## config.mk

```make
export PLATFORM = ihp-sg13g2
export DESIGN_NAME = hazard_scoreboard
export DESIGN_NICKNAME = d
export VERILOG_FILES = /design/src/rtl/hazard_scoreboard.sv
export SDC_FILE = /design/constraint.sdc
export NUM_CORES = 1
export LEC_CHECK = 0
export ABC_AREA = 1
export BUFFER_PORTS_ARGS = -buffer_cell sg13g2_buf_2
export CAP_MARGIN = 25
export CORE_AREA = 18 18 128 131
export CTS_BUF_LIST = sg13g2_buf_8
export DETAILED_ROUTE_END_ITERATION = 6
export DIE_AREA = 0 0 146 149
export GPL_TIMING_DRIVEN = 0
export PLACE_DENSITY = 0.43
export SLEW_MARGIN = 10
export SYNTH_ARGS = -nofsm -noshare
export SYNTH_HDL_FRONTEND = slang
export SYNTH_SLANG_ARGS = --single-unit
export TNS_END_PERCENT = 30
```

## constraint.sdc

```tcl
create_clock -name clk -period 1.3 [get_ports clk]
set_input_delay 0.195 -clock clk [delete_from_list [all_inputs] [get_ports clk]]
set_output_delay 0.195 -clock clk [all_outputs]
set_load 0.01 [all_outputs]
```

## src/rtl/hazard_scoreboard.sv

```systemverilog
// Consumer-side hazard unit for the 5-stage MIPS pipeline: tracks E/M/W writer
// records, produces D-stage stall and forward selects, and owns the mult/div busy timer.
module hazard_scoreboard #(
  parameter int unsigned MULT_CYCLES = 5,
  parameter int unsigned DIV_CYCLES  = 10
) (
  input  logic       clk,
  input  logic       reset,
  input  logic [4:0] d_rs,
  input  logic [4:0] d_rt,
  input  logic [1:0] d_tuse_rs,
  input  logic [1:0] d_tuse_rt,
  input  logic [4:0] d_dst,
  input  logic [1:0] d_tnew,
  input  logic       d_uses_md,
  input  logic       e_md_start,
  input  logic       e_md_div,
  input  logic       flush,
  output logic       stall,
  output logic [1:0] fwd_rs,
  output logic [1:0] fwd_rt,
  output logic       md_busy
);

  typedef struct packed {
    logic [4:0] dst;
    logic [1:0] tnew;
  } rec_t;

  localparam logic [3:0] MULT_LD = 4'(MULT_CYCLES);
  localparam logic [3:0] DIV_LD  = 4'(DIV_CYCLES);
  localparam logic [1:0] TUSE_NONE = 2'd3;

  rec_t       e_q, m_q, w_q;
  rec_t       e_d, m_d, w_d;
  logic [3:0] md_cnt_q, md_cnt_d;
  logic       data_stall, md_busy_raw, stall_raw;

  function automatic logic [1:0] dec_sat(input logic [1:0] t);
    return (t == 2'd0) ? 2'd0 : t - 2'd1;
  endfunction

  function automatic logic hit(input rec_t r, input logic [4:0] s, input logic [1:0] tuse);
    return (r.dst == s) && (s != 5'd0) && (tuse != TUSE_NONE);
  endfunction

  function automatic logic src_stall(input logic [4:0] s, input logic [1:0] tuse);
    return (hit(e_q, s, tuse) && (e_q.tnew > tuse)) ||
           (hit(m_q, s, tuse) && (m_q.tnew > tuse));
  endfunction

  // The newest matching record decides; a not-yet-ready newest match must
  // never fall through to an older, stale copy of the same register.
  function automatic logic [1:0] src_fwd(input logic [4:0] s, input logic [1:0] tuse);
    if (hit(e_q, s, tuse)) return (e_q.tnew == 2'd0) ? 2'd1 : 2'd0;
    if (hit(m_q, s, tuse)) return (m_q.tnew == 2'd0) ? 2'd2 : 2'd0;
    if (hit(w_q, s, tuse)) return (w_q.tnew == 2'd0) ? 2'd3 : 2'd0;
    return 2'd0;
  endfunction

  always_comb begin
    // NOTE: every always_comb output gets a default first so no path can infer a latch.
    data_stall  = 1'b0;
    md_busy_raw = 1'b0;
    stall_raw   = 1'b0;
    stall       = 1'b0;
    fwd_rs      = 2'd0;
    fwd_rt      = 2'd0;
    md_busy     = 1'b0;

    data_stall  = src_stall(d_rs, d_tuse_rs) || src_stall(d_rt, d_tuse_rt);
    md_busy_raw = e_md_start || (md_cnt_q != 4'd0);
    stall_raw   = data_stall || (d_uses_md && md_busy_raw);

    // Outputs read as idle the instant reset asserts, whatever the inputs do.
    if (reset) begin
      stall   = stall_raw;
      fwd_rs  = src_fwd(d_rs, d_tuse_rs);
      fwd_rt  = src_fwd(d_rt, d_tuse_rt);
      md_busy = md_busy_raw;
    end
  end

  always_comb begin
    e_d = stall_raw ? '0 : rec_t'{dst: d_dst, tnew: d_tnew};
    m_d = rec_t'{dst: e_q.dst, tnew: dec_sat(e_q.tnew)};
    w_d = rec_t'{dst: m_q.dst, tnew: 2'd0};
    if (flush) begin
      e_d = '0;
      m_d = '0;
      w_d = '0;
    end

    // The mult/div timer ignores flush and stall: a started operation completes.
    if (e_md_start)              md_cnt_d = e_md_div ? DIV_LD : MULT_LD;
    else if (md_cnt_q != 4'd0)   md_cnt_d = md_cnt_q - 4'd1;
    else                         md_cnt_d = md_cnt_q;
  end

  // NOTE: sequential state uses non-blocking assignments so all records update together.
  always_ff @(posedge clk or negedge reset) begin
    if (!reset) begin
      e_q      <= '0;
      m_q      <= '0;
      w_q      <= '0;
      md_cnt_q <= 4'd0;
    end else begin
      e_q      <= e_d;
      m_q      <= m_d;
      w_q      <= w_d;
      md_cnt_q <= md_cnt_d;
    end
  end

endmodule

```

**After elaboration in Yosys (flattened, before gate mapping)**

Cells that the tools add are included.

- $add $sub $neg: 2
- $lt $le $gt $ge: 4
- Equality and inequality tests: 8
- Mux-type cells: 45
- Reductions and logical operators: 29

Operators by type and width:

| kind | count |
|---|---|
| two-way mux 2 bit | 17 |
| equality test 5 bit | 6 |
| two-way mux 7 bit | 4 |
| two-way mux 1 bit | 21 |
| logical AND 1 bit | 17 |
| two-way mux 4 bit | 3 |
| nonzero test 5 bit | 2 |
| greater-than comparator 2 bit | 4 |
| logical NOT 2 bit | 3 |
| logical OR 1 bit | 5 |
| inequality test 2 bit (second input constant) | 2 |
| nonzero test 4 bit | 1 |
| subtractor 4 x 1 -> 4 bit (second input constant) | 1 |
| nonzero test 2 bit | 1 |
| subtractor 2 x 1 -> 2 bit (second input constant) | 1 |

- Register bits after elaboration: 25
- Input bits: 27
- Output and inout bits: 6
- Word-level logic and storage cells: 95

**Logic depth before layout (Yosys ltp)**

Gate-level depths: netlist (run 1).

- Word-level depth: 14
- Depth in mapped cells: 10
- Mapped depth without buffers: 9

**Worst setup path before layout (run 1)**

Ideal clock, no wire load.

- Kind: input-to-output
- Start point: in d_tuse_rt[1]
- End point: out stall
- Arrival time: 748 ps
- Data required time: 1105 ps
- Slack: 357 ps
- Stages: 10
- Buffers on the path: 1
- Path through: nand2_1 inv_2 nor2_1 nand2_1 nor2_1 nand3_1 nand3_1 buf_4 nor2_2 nor2b_2

- Word-level cells in the longest chain between the ends: 7
- Elaborated cells between the ends (all ways): 11
- Classes of those cells: order compare: 2; eq/ne: 1; mux: 1; reduce/logical: 7

Ends and longest elaborated chain:

| element | RTL line | source |
|---|---|---|
| from (decl) | 12 | `input logic [1:0] d_tuse_rt,` |
| inequality test 2 bit | 44 | `return (r.dst == s) && (s != 5'd0) && (tuse != TUSE_NONE);` |
| logical AND 1 bit | 44 |  |
| logical AND 1 bit (on tied branches) | 48, 49 |  |
| logical OR 1 bit (*) | 48 | `return (hit(e_q, s, tuse) && (e_q.tnew > tuse)) \|\|` |
| logical OR 1 bit (*) | 71 | `data_stall = src_stall(d_rs, d_tuse_rs) \|\| src_stall(d_rt, d_tuse_rt);` |
| logical OR 1 bit (*) | 73 | `stall_raw = data_stall \|\| (d_uses_md && md_busy_raw);` |
| two-way mux 1 bit (*) | 76 | `if (reset) begin` |
| to (decl) | 19 | `output logic stall,` |

Mark *: on every way between the ends. The rest lies on a longest branch, timed or not.

**Worst setup path after layout (run 1)**

- Start point: reg m_q[5] in the netlist's numbering
- End point: out fwd_rs[1]

- Word-level cells in the longest chain between the ends: 9
- Elaborated cells between the ends (all ways): 12
- Classes of those cells: eq/ne: 1; mux: 9; reduce/logical: 2

Ends and longest elaborated chain:

| element | RTL line | source |
|---|---|---|
| from (decl) | 34 | `rec_t e_q, m_q, w_q;` |
| from (signal assigned) | 109 | `m_q <= m_d;` |
| equality test 5 bit (*) | 44 |  |
| logical AND 1 bit (*) (2 in series) | 44 |  |
| two-way mux 2 bit or two-way mux 1 bit (tied branches) | 56 | `if (hit(m_q, s, tuse)) return (m_q.tnew == 2'd0) ? 2'd2 : 2'd0;` |
| two-way mux 2 bit or two-way mux 1 bit (tied branches) | 57, 56 |  |
| two-way mux 2 bit or two-way mux 1 bit (tied branches) | 58, 76 |  |
| two-way mux 2 bit (*) | 57 | `if (hit(w_q, s, tuse)) return (w_q.tnew == 2'd0) ? 2'd3 : 2'd0;` |
| two-way mux 2 bit (*) | 56 |  |
| two-way mux 2 bit (*) | 76 |  |
| to (decl) | 20 | `output logic [1:0] fwd_rs,` |

Mark *: on every way between the ends. The rest lies on a longest branch, timed or not. The select of a mux whose other input is x is not followed.

==> results.sh, run 1 <==
export IMPL_run_status="finished, final reports clean"
export IMPL_wl_mm=6.341
export IMPL_fin_worst_skew_ns=0.003238
export IMPL_worst_ep_required_time_ns=1.11
export IMPL_num_io_pins=33
export IMPL_place_gp_congestion=0.4947
export IMPL_timing_hold_violations_final=0
export IMPL_hold_path_startpoint="flush"
export IMPL_nNetsFinal=291
export IMPL_worst_endpoint_data_arrival_time_ns=1.06
export IMPL_dp_hpwl_mm=5.154
export IMPL_netlist_cell_type_count=26
export IMPL_timing_reg2reg_worst_path_depth=9
export IMPL_drv_fanout=0
export IMPL_yosys_register_bits=23
export IMPL_crit_path_start="m_q[5]$_DFF_PN0_"
export IMPL_hp_class="input port to flip-flop"
export IMPL_number_of_sinks_handled_by_clock_tree_synthesis=23
export IMPL_whs_endpoint="m_q[1]$_DFF_PN0_"
export IMPL_setup_worst_path_class="flip-flop to primary output"
export IMPL_mostFrequentLayoutCells="nand2_1, buf_2, nor2_1"
export IMPL_cts_tree="done"
export IMPL_fp_dieH_um=149
export IMPL_timing_critical_path_depth=10
export IMPL_initial_utilization=0.2334
export IMPL_root_buffer="buf_8"
export IMPL_cts_htree_levels=2
export IMPL_cp_max_delay_cell="dfrbpq_2"
export IMPL_powerDensity_nw_per_um2=509.6
export IMPL_cp_num_buf_inv=3
export IMPL_postCtsHoldBufs=0
export IMPL_number_of_antenna_violations_at_the_first_check_in_global_routing=0
export IMPL_max_slew_margin_rel=0.9109
export IMPL_areaGrowthSynthToFinish_pct=19.31
export IMPL_timing_max_cap_violations=0
export IMPL_die_area_um2=21750
export IMPL_timing_critical_path_mode_cell="nor2_1"
export IMPL_worstPathMaxFanout=4
export IMPL_most_common_cell_after_layout_fill_and_taps_aside="nand2_1"
export IMPL_finalCritPeriodShare=0.9650
export IMPL_number_of_design_rule_violations_left_by_the_first_detailed_router_iteration=84
export IMPL_grt_use_total=0.04188
export IMPL_cts_buffers_inserted=5
export IMPL_antenna_diode_count=0
export IMPL_grt_overflow_total=0
export IMPL_register_area_share_after_synthesis=0.4025
export IMPL_floorplan_core_area_um2=12000
export IMPL_end_kind="primary output"
export IMPL_postLayoutCoreUtil=0.2784
export IMPL_via_per_instance_ratio=5.395
export IMPL_clock_pin_slew_worst_setup_and_hold_paths_ns=0.03
export IMPL_cts_root_to_sink_buffers=2
export IMPL_drv_slew=0
export IMPL_synth_avg_cell_area_um2=13.14
export IMPL_ant_nets=0
export IMPL_gate_count_after_technology_mapping=213
export IMPL_hold_depth=2
export IMPL_drc=0
export IMPL_nWellTaps=0
export IMPL_rows=29
export IMPL_rr_endpoint="e_q[2]$_DFF_PN0_"
export IMPL_synth_cell_area_um2=2800
export IMPL_detail_route_wl_per_cell_um=24.11
export IMPL_critical_path_startpoint_type="flip-flop"
export IMPL_numPortBuffers=32
export IMPL_finalWorstPathRequiredPeriod_ns=1.255
export IMPL_leak_pwr_nw=546.8
export IMPL_irDropWorstVdd_mv=10.63
export IMPL_grt_pass1_wl_mm=9.979
export IMPL_rsz_0062_raised_after_global_routing="yes"
export IMPL_path_delay_family="simple AND/OR/NAND/NOR gates"
export IMPL_reg2reg_slack_ns=0.23
export IMPL_yosysWarnings=1
export IMPL_insertion_delay_ns=0.14
export IMPL_crit_chain="inv_4, nor2_1, nor2_1, nand2_1, nor2_2, buf_1, and2_1, nand3_1, a21oi_1, buf_2"
export IMPL_first_global_vias=1593
export IMPL_routed_via_count=1419
export IMPL_placed_area_um2=3133
export IMPL_chip_width_um=146
export IMPL_drive_gt1_frac=0.2738
export IMPL_critical_path_max_stage_delay_ns=0.20
export IMPL_synth_net_count=240
export IMPL_fmax_ghz=0.7971
export IMPL_setup_viol_count_final=0
export IMPL_pin_count_of_the_biggest_net_entering_global_routing=9
export IMPL_tightestPinTransition_ns=0.2233
export IMPL_drt_pass1_iterations=4
export IMPL_crit_reg2reg_launch="m_q[6]$_DFF_PN0_"
export IMPL_layout_cell_area_non_filler_um2=3340
-- sequential cells by signal, indices dropped and copies added (netlist names) --
register / cells
m_q: 7
w_q: 5
md_cnt_q: 4
e_q: 7
-- cells in the mapped netlist --
cell type	n	share of area
nor3_1	9	0.029
nand3_1	11	0.036
dfrbpq_1	23	0.40
a22oi_1	2	0.0078
nor2_1	27	0.070
and2_1	1	0.0032
nand4_1	3	0.012
a21oi_1	12	0.039
xor2_1	2	0.010
nand2b_2	1	0.0052
inv_2	7	0.018
buf_1	1	0.0026
nand3b_1	2	0.0091
nor2_2	5	0.019
nand2b_1	4	0.013
nand2_2	3	0.012
nor2b_1	5	0.016
inv_1	20	0.039
nor3_2	2	0.012
xnor2_1	16	0.083
o21ai_1	8	0.026
buf_4	1	0.0052
nand2_1	44	0.11
a21o_1	1	0.0045
inv_4	2	0.0078
nor2b_2	1	0.0045
-- how the worst max path moves through the flow --
stage                           end  slack (ns)
after floorplan               stall        0.36
after global placement        stall        0.04
after detailed placement      stall        0.02
after CTS                     stall       0.009
after global routing          stall       -0.06
final                     fwd_rs[1]        0.05
-- through the flow --
| stage | TNS [ns] | power (W) | instances | worst slack [ns] | hold WS (ns) |
|---|---|---|---|---|---|
| global route | -0.1059 | 0.001778 | 263 | -0.05719 | 0.2073 |
| floorplan | 0 | 0.001133 | 213 | 0.3575 | 0.2531 |
| finish | 0 | 0.001702 | 263 | 0.04550 | 0.2080 |
| detailed placement | 0 | 0.001224 | 251 | 0.02125 | 0.2901 |
| CTS | 0 | 0.001710 | 258 | 0.008527 | 0.1980 |
| global placement | 0 | 0.001219 | 245 | 0.04225 | 0.2917 |
-- per-layer routing --
metal   GRT usage  routed length, µm  vias to the layer above
Metal1          -                  -                      794
Metal2    0.09897               3302                      617
Metal4          0                 45                        0
Metal5          0                  0                        -
Metal3    0.07199               2993                        8
-- final cells by class --
type                            count  area, µm²
Multi-Input combinational cell    159       1493
Fill cell                         861       8657
Sequential cell                    23       1138
Buffer                              2      21.77
Clock inverter                      1      5.443
Clock buffer                        5      117.9
Timing Repair Buffer               44      379.2
Inverter                           29      185.1
-- timing repair --
action | CTS | global route
resized for setup | 6 | 8
pin swaps | 2 | 6
setup buffers | 1 | 5
setup endpoints to repair | 1 | 4
-- kinds of logic after synthesis --
group	count (synthesis)	synth area share
AND/OR/NAND/NOR	118	0.3545
buffers and inverters	31	0.07259
AO/OA/AOI/OAI	23	0.07710
flip-flops	23	0.4025
XOR/XNOR	18	0.09333
-- where the power goes --
part / total [W] / switching [W] / internal (W)
clock: 0.000477 / 0.000190 / 0.000286
combinational: 0.000208 / 0.000116 / 0.0000918
sequential: 0.00102 / 0.0000175 / 0.00100
No activity file was read; power rests on OpenSTA's default activity.
==> run 2: changes to the inputs <==
--- a/config.mk
+++ b/config.mk
@@ -14,6 +14,7 @@
 export DIE_AREA = 0 0 146 149
 export GPL_TIMING_DRIVEN = 0
 export PLACE_DENSITY = 0.43
+export REMOVE_ABC_BUFFERS = 1
 export SLEW_MARGIN = 10
 export SYNTH_ARGS = -nofsm -noshare
 export SYNTH_HDL_FRONTEND = slang
==> run 2 against run 1 <==
Compared with the run above: sequential power about the same; critical path depth down 2; via count down 0.63%; maximum frequency increased by 2.5%; clock power fell by 2%; clock skew about the same; worst hold slack gained 0.0031 ns; largest cell class unchanged; non-clock buffer count increased by 1; combinational power about the same; die area unchanged.
==> results.sh, run 2 (synthesis results as in run 1) <==
export IMPL_nWellTaps=0
export IMPL_critical_path_startpoint_type="flip-flop"
export IMPL_multiInputGateArea_um2=1510
export IMPL_die_area_um2=21750
export IMPL_pin_count_of_the_biggest_net_entering_global_routing=9
export IMPL_worst_endpoint_data_arrival_time_ns=1.03
export IMPL_storage_element_area_um2=1138
export IMPL_critical_path_max_stage_delay_ns=0.21
export IMPL_num_io_pins=33
export IMPL_number_of_sinks_handled_by_clock_tree_synthesis=23
export IMPL_rr_endpoint="e_q[2]$_DFF_PN0_"
export IMPL_powerDensity_nw_per_um2=504.9
export IMPL_timing_max_cap_violations=0
export IMPL_leak_pwr_nw=544.5
export IMPL_finalCritPeriodShare=0.9412
export IMPL_rsz_0062_raised_after_global_routing="yes"
export IMPL_cts_tree="done"
export IMPL_place_gp_congestion=0.4844
export IMPL_routed_via_count=1410
export IMPL_insertion_delay_ns=0.14
export IMPL_biggestRegsByFlops="e_q (7), m_q (7), w_q (5)"
export IMPL_worst_ep_required_time_ns=1.11
export IMPL_setup_viol_count_final=0
export IMPL_drt_pass1_iterations=4
export IMPL_antenna_diode_count=0
export IMPL_grt_overflow_total=0
export IMPL_drive_gt1_frac=0.2879
export IMPL_cts_root_to_sink_buffers=2
export IMPL_via_per_instance_ratio=5.341
export IMPL_drv_slew=0
export IMPL_wl_mm=6.209
export IMPL_postLayoutSetupSlackWorst_ns=0.07644
export IMPL_nNetsFinal=292
export IMPL_timing_critical_path_mode_cell="nand3_1"
export IMPL_finalWorstPathRequiredPeriod_ns=1.224
export IMPL_ant_nets=0
export IMPL_mostFrequentLayoutCells="nand2_1, buf_2, inv_1, nor2_1, dfrbpq_1"
export IMPL_areaGrowthSynthToFinish_pct=20.03
export IMPL_chip_width_um=146
export IMPL_fmax_ghz=0.8173
export IMPL_hp_class="input port to flip-flop"
export IMPL_placed_area_um2=3119
export IMPL_end_kind="primary output"
export IMPL_first_global_vias=1530
export IMPL_root_buffer="buf_8"
export IMPL_cts_htree_levels=2
export IMPL_cp_num_buf_inv=2
export IMPL_timing_reg2reg_worst_path_depth=8
export IMPL_hold_path_startpoint="d_dst[1]"
export IMPL_detail_route_wl_per_cell_um=23.52
export IMPL_setup_worst_path_class="flip-flop to primary output"
export IMPL_most_common_cell_after_layout_fill_and_taps_aside="nand2_1"
export IMPL_initial_utilization=0.2334
export IMPL_rows=29
export IMPL_dpl_worst_slack_ns=-0.08865
export IMPL_irDropWorstVdd_mv=6.907
export IMPL_max_slew_margin_rel=0.9142
export IMPL_cts_buffers_inserted=5
export IMPL_hold_depth=3
export IMPL_drc=0
export IMPL_path_delay_family="simple AND/OR/NAND/NOR gates"
export IMPL_fp_dieH_um=149
export IMPL_dp_hpwl_mm=5.188
export IMPL_fill_cells=866
export IMPL_number_of_antenna_violations_at_the_first_check_in_global_routing=0
export IMPL_number_of_design_rule_violations_left_by_the_first_detailed_router_iteration=78
export IMPL_worstPathMaxFanout=3
export IMPL_fin_worst_skew_ns=0.002819
export IMPL_tightestPinTransition_ns=0.2152
export IMPL_timing_hold_violations_final=0
export IMPL_timing_critical_path_depth=8
export IMPL_clock_pin_slew_worst_setup_and_hold_paths_ns=0.03
export IMPL_layout_cell_area_non_filler_um2=3360
export IMPL_cp_max_delay_cell="dfrbpq_1"
export IMPL_floorplan_core_area_um2=12000
export IMPL_grt_pass1_wl_mm=9.626
export IMPL_crit_chain="inv_1, nand2_1, nand3_1, nor2_2, and2_1, nand3_1, a21oi_1, buf_2"
export IMPL_drv_fanout=0
export IMPL_numPortBuffers=32
export IMPL_postCtsHoldBufs=0
export IMPL_grt_use_total=0.04109
export IMPL_whs_endpoint="e_q[3]$_DFF_PN0_"
export IMPL_crit_reg2reg_launch="md_cnt_q[1]$_DFFE_PN0P_"
export IMPL_run_status="finished, final reports clean"
export IMPL_reg2reg_slack_ns=0.18
## run 2: per-layer routing
| layer | routed length [µm] | GRT usage |
|---|---|---|
| Metal2 | 3523 | 0.1086 |
| Metal3 | 2615 | 0.06221 |
| Metal4 | 70 | 0 |
| Metal5 | 0 | 0 |
## run 2: power breakdown
| group | internal [W] | switching (W) |
|---|---|---|
| Combinational | 0.0000933 | 0.000118 |
| Sequential | 0.00100 | 0.0000176 |
| Clock | 0.000286 | 0.000182 |
| Total | 0.00138 | 0.000317 |
## run 2: how the worst max path moves through the flow
stage                     end  slack [ns]        startpoint
finish              fwd_rs[1]        0.08  m_q[4]$_DFF_PN0_
global route        fwd_rs[1]       -0.01  m_q[4]$_DFF_PN0_
CTS                     stall       -0.01  m_q[3]$_DFF_PN0_
global placement        stall       -0.07           d_rt[2]
floorplan               stall        0.28           d_rt[3]
detailed placement    md_busy       -0.09             reset
## run 2: worst register-to-register path, stage delays in order (launching register included)
cell and delay, ns:
dfrbpq_1 0.17, nand2b_2 0.13, nor2_2 0.05, nand3_1 0.09
nand2_1 0.07, nand3_1 0.13, buf_1 0.10, buf_1 0.13
nor3_1 0.11
## run 2: stage by stage
step           setup TNS, ns  utilization  total power [W]  instances  hold slack (ns)
2_1_floorplan              0            -         0.001129        211           0.2478
3_3_place_gp        -0.07320       0.2557         0.001216        243           0.2924
3_5_place_dp         -0.1685       0.2600         0.001224        250           0.2895
4_1_cts             -0.01203       0.2712         0.001694        257           0.2023
5_1_grt             -0.01841       0.2801         0.001762        264           0.2093
6_report                   0       0.2801         0.001697        264           0.2111
## run 2: timing repair
action                                  CTS  global route
resized for setup                         2            17
setup buffers                             1             7
endpoints found under the setup margin    2             6
pin swaps                                 1             8
## run 2: area by class of cell
cell class | instances | area share
timing repair buffer | 47 | 0.1215
clock inverter | 1 | 0.001620
sequential | 23 | 0.3386
inverter | 29 | 0.05400
clock buffer | 5 | 0.03510
multi-input combinational | 159 | 0.4492
==> run 3: changes to the inputs <==
--- a/config.mk
+++ b/config.mk
@@ -13,6 +13,7 @@
 export DETAILED_ROUTE_END_ITERATION = 6
 export DIE_AREA = 0 0 146 149
 export GPL_TIMING_DRIVEN = 0
+export MAX_ROUTING_LAYER = Metal4
 export PLACE_DENSITY = 0.43
 export REMOVE_ABC_BUFFERS = 1
 export SLEW_MARGIN = 10
==> run 3 against run 2 <==
Compared with the run above: critical path depth up 1; die area is the same; maximum frequency hardly changed; utilization did not move; sequential share of layout area stayed put; total power barely moved; combinational power barely moved; clock power about the same; via count grew 0.43%; flip-flop and latch count did not move; critical path type unchanged; largest cell class unchanged.
==> results.sh, run 3 (synthesis results as in run 1) <==
export IMPL_numPortBuffers=32
export IMPL_detail_route_wirelength_metal2_mm=3.481
export IMPL_setup_total_negative_slack_ns=0
export IMPL_cts_root_to_sink_buffers=2
export IMPL_report_power_total_w=0.001697
export IMPL_ant_nets=0
export IMPL_num_io_pins=33
export IMPL_end_kind="primary output"
export IMPL_drive_gt1_frac=0.2879
export IMPL_number_of_antenna_violations_at_the_first_check_in_global_routing=0
export IMPL_tightestPinTransition_ns=0.2115
export IMPL_cts_buffers_inserted=5
export IMPL_initial_utilization=0.2334
export IMPL_pin_count_of_the_biggest_net_entering_global_routing=9
export IMPL_nNetsFinal=292
export IMPL_first_global_vias=1547
export IMPL_clock_pin_slew_worst_setup_and_hold_paths_ns=0.03
export IMPL_timing_reg2reg_worst_path_depth=8
export IMPL_die_area_um2=21750
export IMPL_hp_class="input port to flip-flop"
export IMPL_critical_path_startpoint_type="flip-flop"
export IMPL_dp_hpwl_mm=5.188
export IMPL_placed_cells_incl_taps=250
export IMPL_areaGrowthSynthToFinish_pct=20.03
export IMPL_route_metal4_wl_um=97
export IMPL_via_per_instance_ratio=5.364
export IMPL_grt_use_total=0.05758
export IMPL_fin_worst_skew_ns=0.003342
export IMPL_final_instance_count_excl_fill=264
export IMPL_leak_pwr_nw=544.5
export IMPL_wl_mm=6.216
export IMPL_setup_viol_count_final=0
export IMPL_grt_pass1_wl_mm=9.669
export IMPL_whs_ns=0.2108
export IMPL_number_of_sinks_handled_by_clock_tree_synthesis=23
export IMPL_worst_ep_required_time_ns=1.11
export IMPL_root_buffer="buf_8"
export IMPL_rsz_0062_raised_after_global_routing="yes"
export IMPL_detail_route_wl_per_cell_um=23.55
export IMPL_irDropWorstVdd_mv=6.908
export IMPL_rr_endpoint="e_q[2]$_DFF_PN0_"
export IMPL_fp_dieH_um=149
export IMPL_cts_tree="done"
export IMPL_finalWorstPathRequiredPeriod_ns=1.224
export IMPL_biggestRegsByFlops="e_q (7), m_q (7), w_q (5)"
export IMPL_power_combinational_fraction=0.124
export IMPL_hold_depth=3
export IMPL_mostFrequentLayoutCells="nand2_1, buf_2, inv_1, nor2_1, dfrbpq_1"
export IMPL_pwr_share_seq=0.599
export IMPL_powerDensity_nw_per_um2=505.1
export IMPL_finalCritPeriodShare=0.9418
export IMPL_drv_fanout=0
export IMPL_power_switching_w=0.0003178
export IMPL_nWellTaps=0
export IMPL_cellInternalPower_w=0.001379
export IMPL_clkPwrFrac=0.276
export IMPL_netSwitchingFraction=0.1872
export IMPL_reg2reg_slack_ns=0.18
export IMPL_grt_overflow_total=0
export IMPL_cts_htree_levels=2
export IMPL_wl_metal3_mm=2.636
export IMPL_drc=0
export IMPL_dpl_worst_slack_ns=-0.08865
export IMPL_most_common_cell_after_layout_fill_and_taps_aside="nand2_1"
export IMPL_chip_width_um=146
export IMPL_floorplan_core_area_um2=12000
export IMPL_fmax_ghz=0.8168
export IMPL_worstPathMaxFanout=4
export IMPL_place_gp_congestion=0.5998
export IMPL_setup_worst_path_class="flip-flop to primary output"
export IMPL_crit_reg2reg_launch="md_cnt_q[1]$_DFFE_PN0P_"
export IMPL_drt_pass1_iterations=4
export IMPL_timing_max_cap_violations=0
export IMPL_antenna_diode_count=0
export IMPL_routed_via_count=1416
export IMPL_run_status="finished, final reports clean"
export IMPL_max_slew_margin_rel=0.9157
export IMPL_drv_slew=0
export IMPL_insertion_delay_ns=0.14
export IMPL_timing_hold_violations_final=0
export IMPL_worst_endpoint_data_arrival_time_ns=1.03
export IMPL_hold_path_startpoint="d_dst[1]"
export IMPL_number_of_design_rule_violations_left_by_the_first_detailed_router_iteration=68
export IMPL_whs_endpoint="e_q[3]$_DFF_PN0_"
export IMPL_rows=29
export IMPL_postLayoutSetupSlackWorst_ns=0.07569
## run 3: cell counts in the layout (fill, tap and decap cells not counted)
Identical to the previous run, type by type.
## run 3: worst max-delay path by stage
stage | startpoint | to | slack (ns) | cells past startpoint
after floorplan | d_rt[3] | stall | 0.28 | 8
after global placement | d_rt[2] | stall | -0.07 | 10
after detailed placement | reset | md_busy | -0.09 | 6
after CTS | m_q[3]$_DFF_PN0_ | stall | -0.01 | 9
after global routing | m_q[4]$_DFF_PN0_ | fwd_rs[1] | -0.01 | 8
final | m_q[5]$_DFF_PN0_ | stall | 0.08 | 9
## run 3: layer usage
layer / track usage / part of all wire / vias up
Metal1: - / - / 795
Metal2: 0.1073 / 0.56 / 605
Metal3: 0.06237 / 0.42 / 16
Metal4: 0.001314 / 0.016 / 0
Metal5: - / 0 / -
## run 3: power groups by stage
stage / clock network [W] / logic (W) / registers [W]
finish: 0.000469 / 0.000211 / 0.00102
global route: 0.000501 / 0.000240 / 0.00102
CTS: 0.000476 / 0.000202 / 0.00102
detailed placement: 0 / 0.000199 / 0.00102
global placement: 0 / 0.000193 / 0.00102
floorplan: 0 / 0.000111 / 0.00102
## run 3: cell type report
cell class | count | area, µm²
Clock inverter | 1 | 5.443
Inverter | 29 | 181.4
Sequential cell | 23 | 1138
Fill cell | 866 | 8637
Clock buffer | 5 | 117.9
Timing Repair Buffer | 47 | 408.2
Multi-Input combinational cell | 159 | 1510
## run 3: worst max-delay path, stage by stage (launching register included)
cell and delay (ns):
dfrbpq_1 0.20, inv_2 0.05, nand2_1 0.04, nand3_1 0.10, nor2_2 0.10, nand3_1 0.13, nand2_2 0.09, nor2_2 0.05
nor2b_2 0.04, buf_2 0.08
## run 3: metrics by stage
stage,utilization,instance area [µm²]
global route,0.2801,3360
global placement,0.2557,3068
floorplan,-,2778
detailed placement,0.2600,3119
finish,0.2801,3360
CTS,0.2712,3253
## run 3: repair_timing
item / in CTS / in global routing
hold buffers: 0 / 0
pin swaps: 1 / 8
setup buffers: 1 / 7
gates resized for setup: 2 / 17
endpoints found under the setup margin: 2 / 6
hold endpoints to repair: 0 / 0
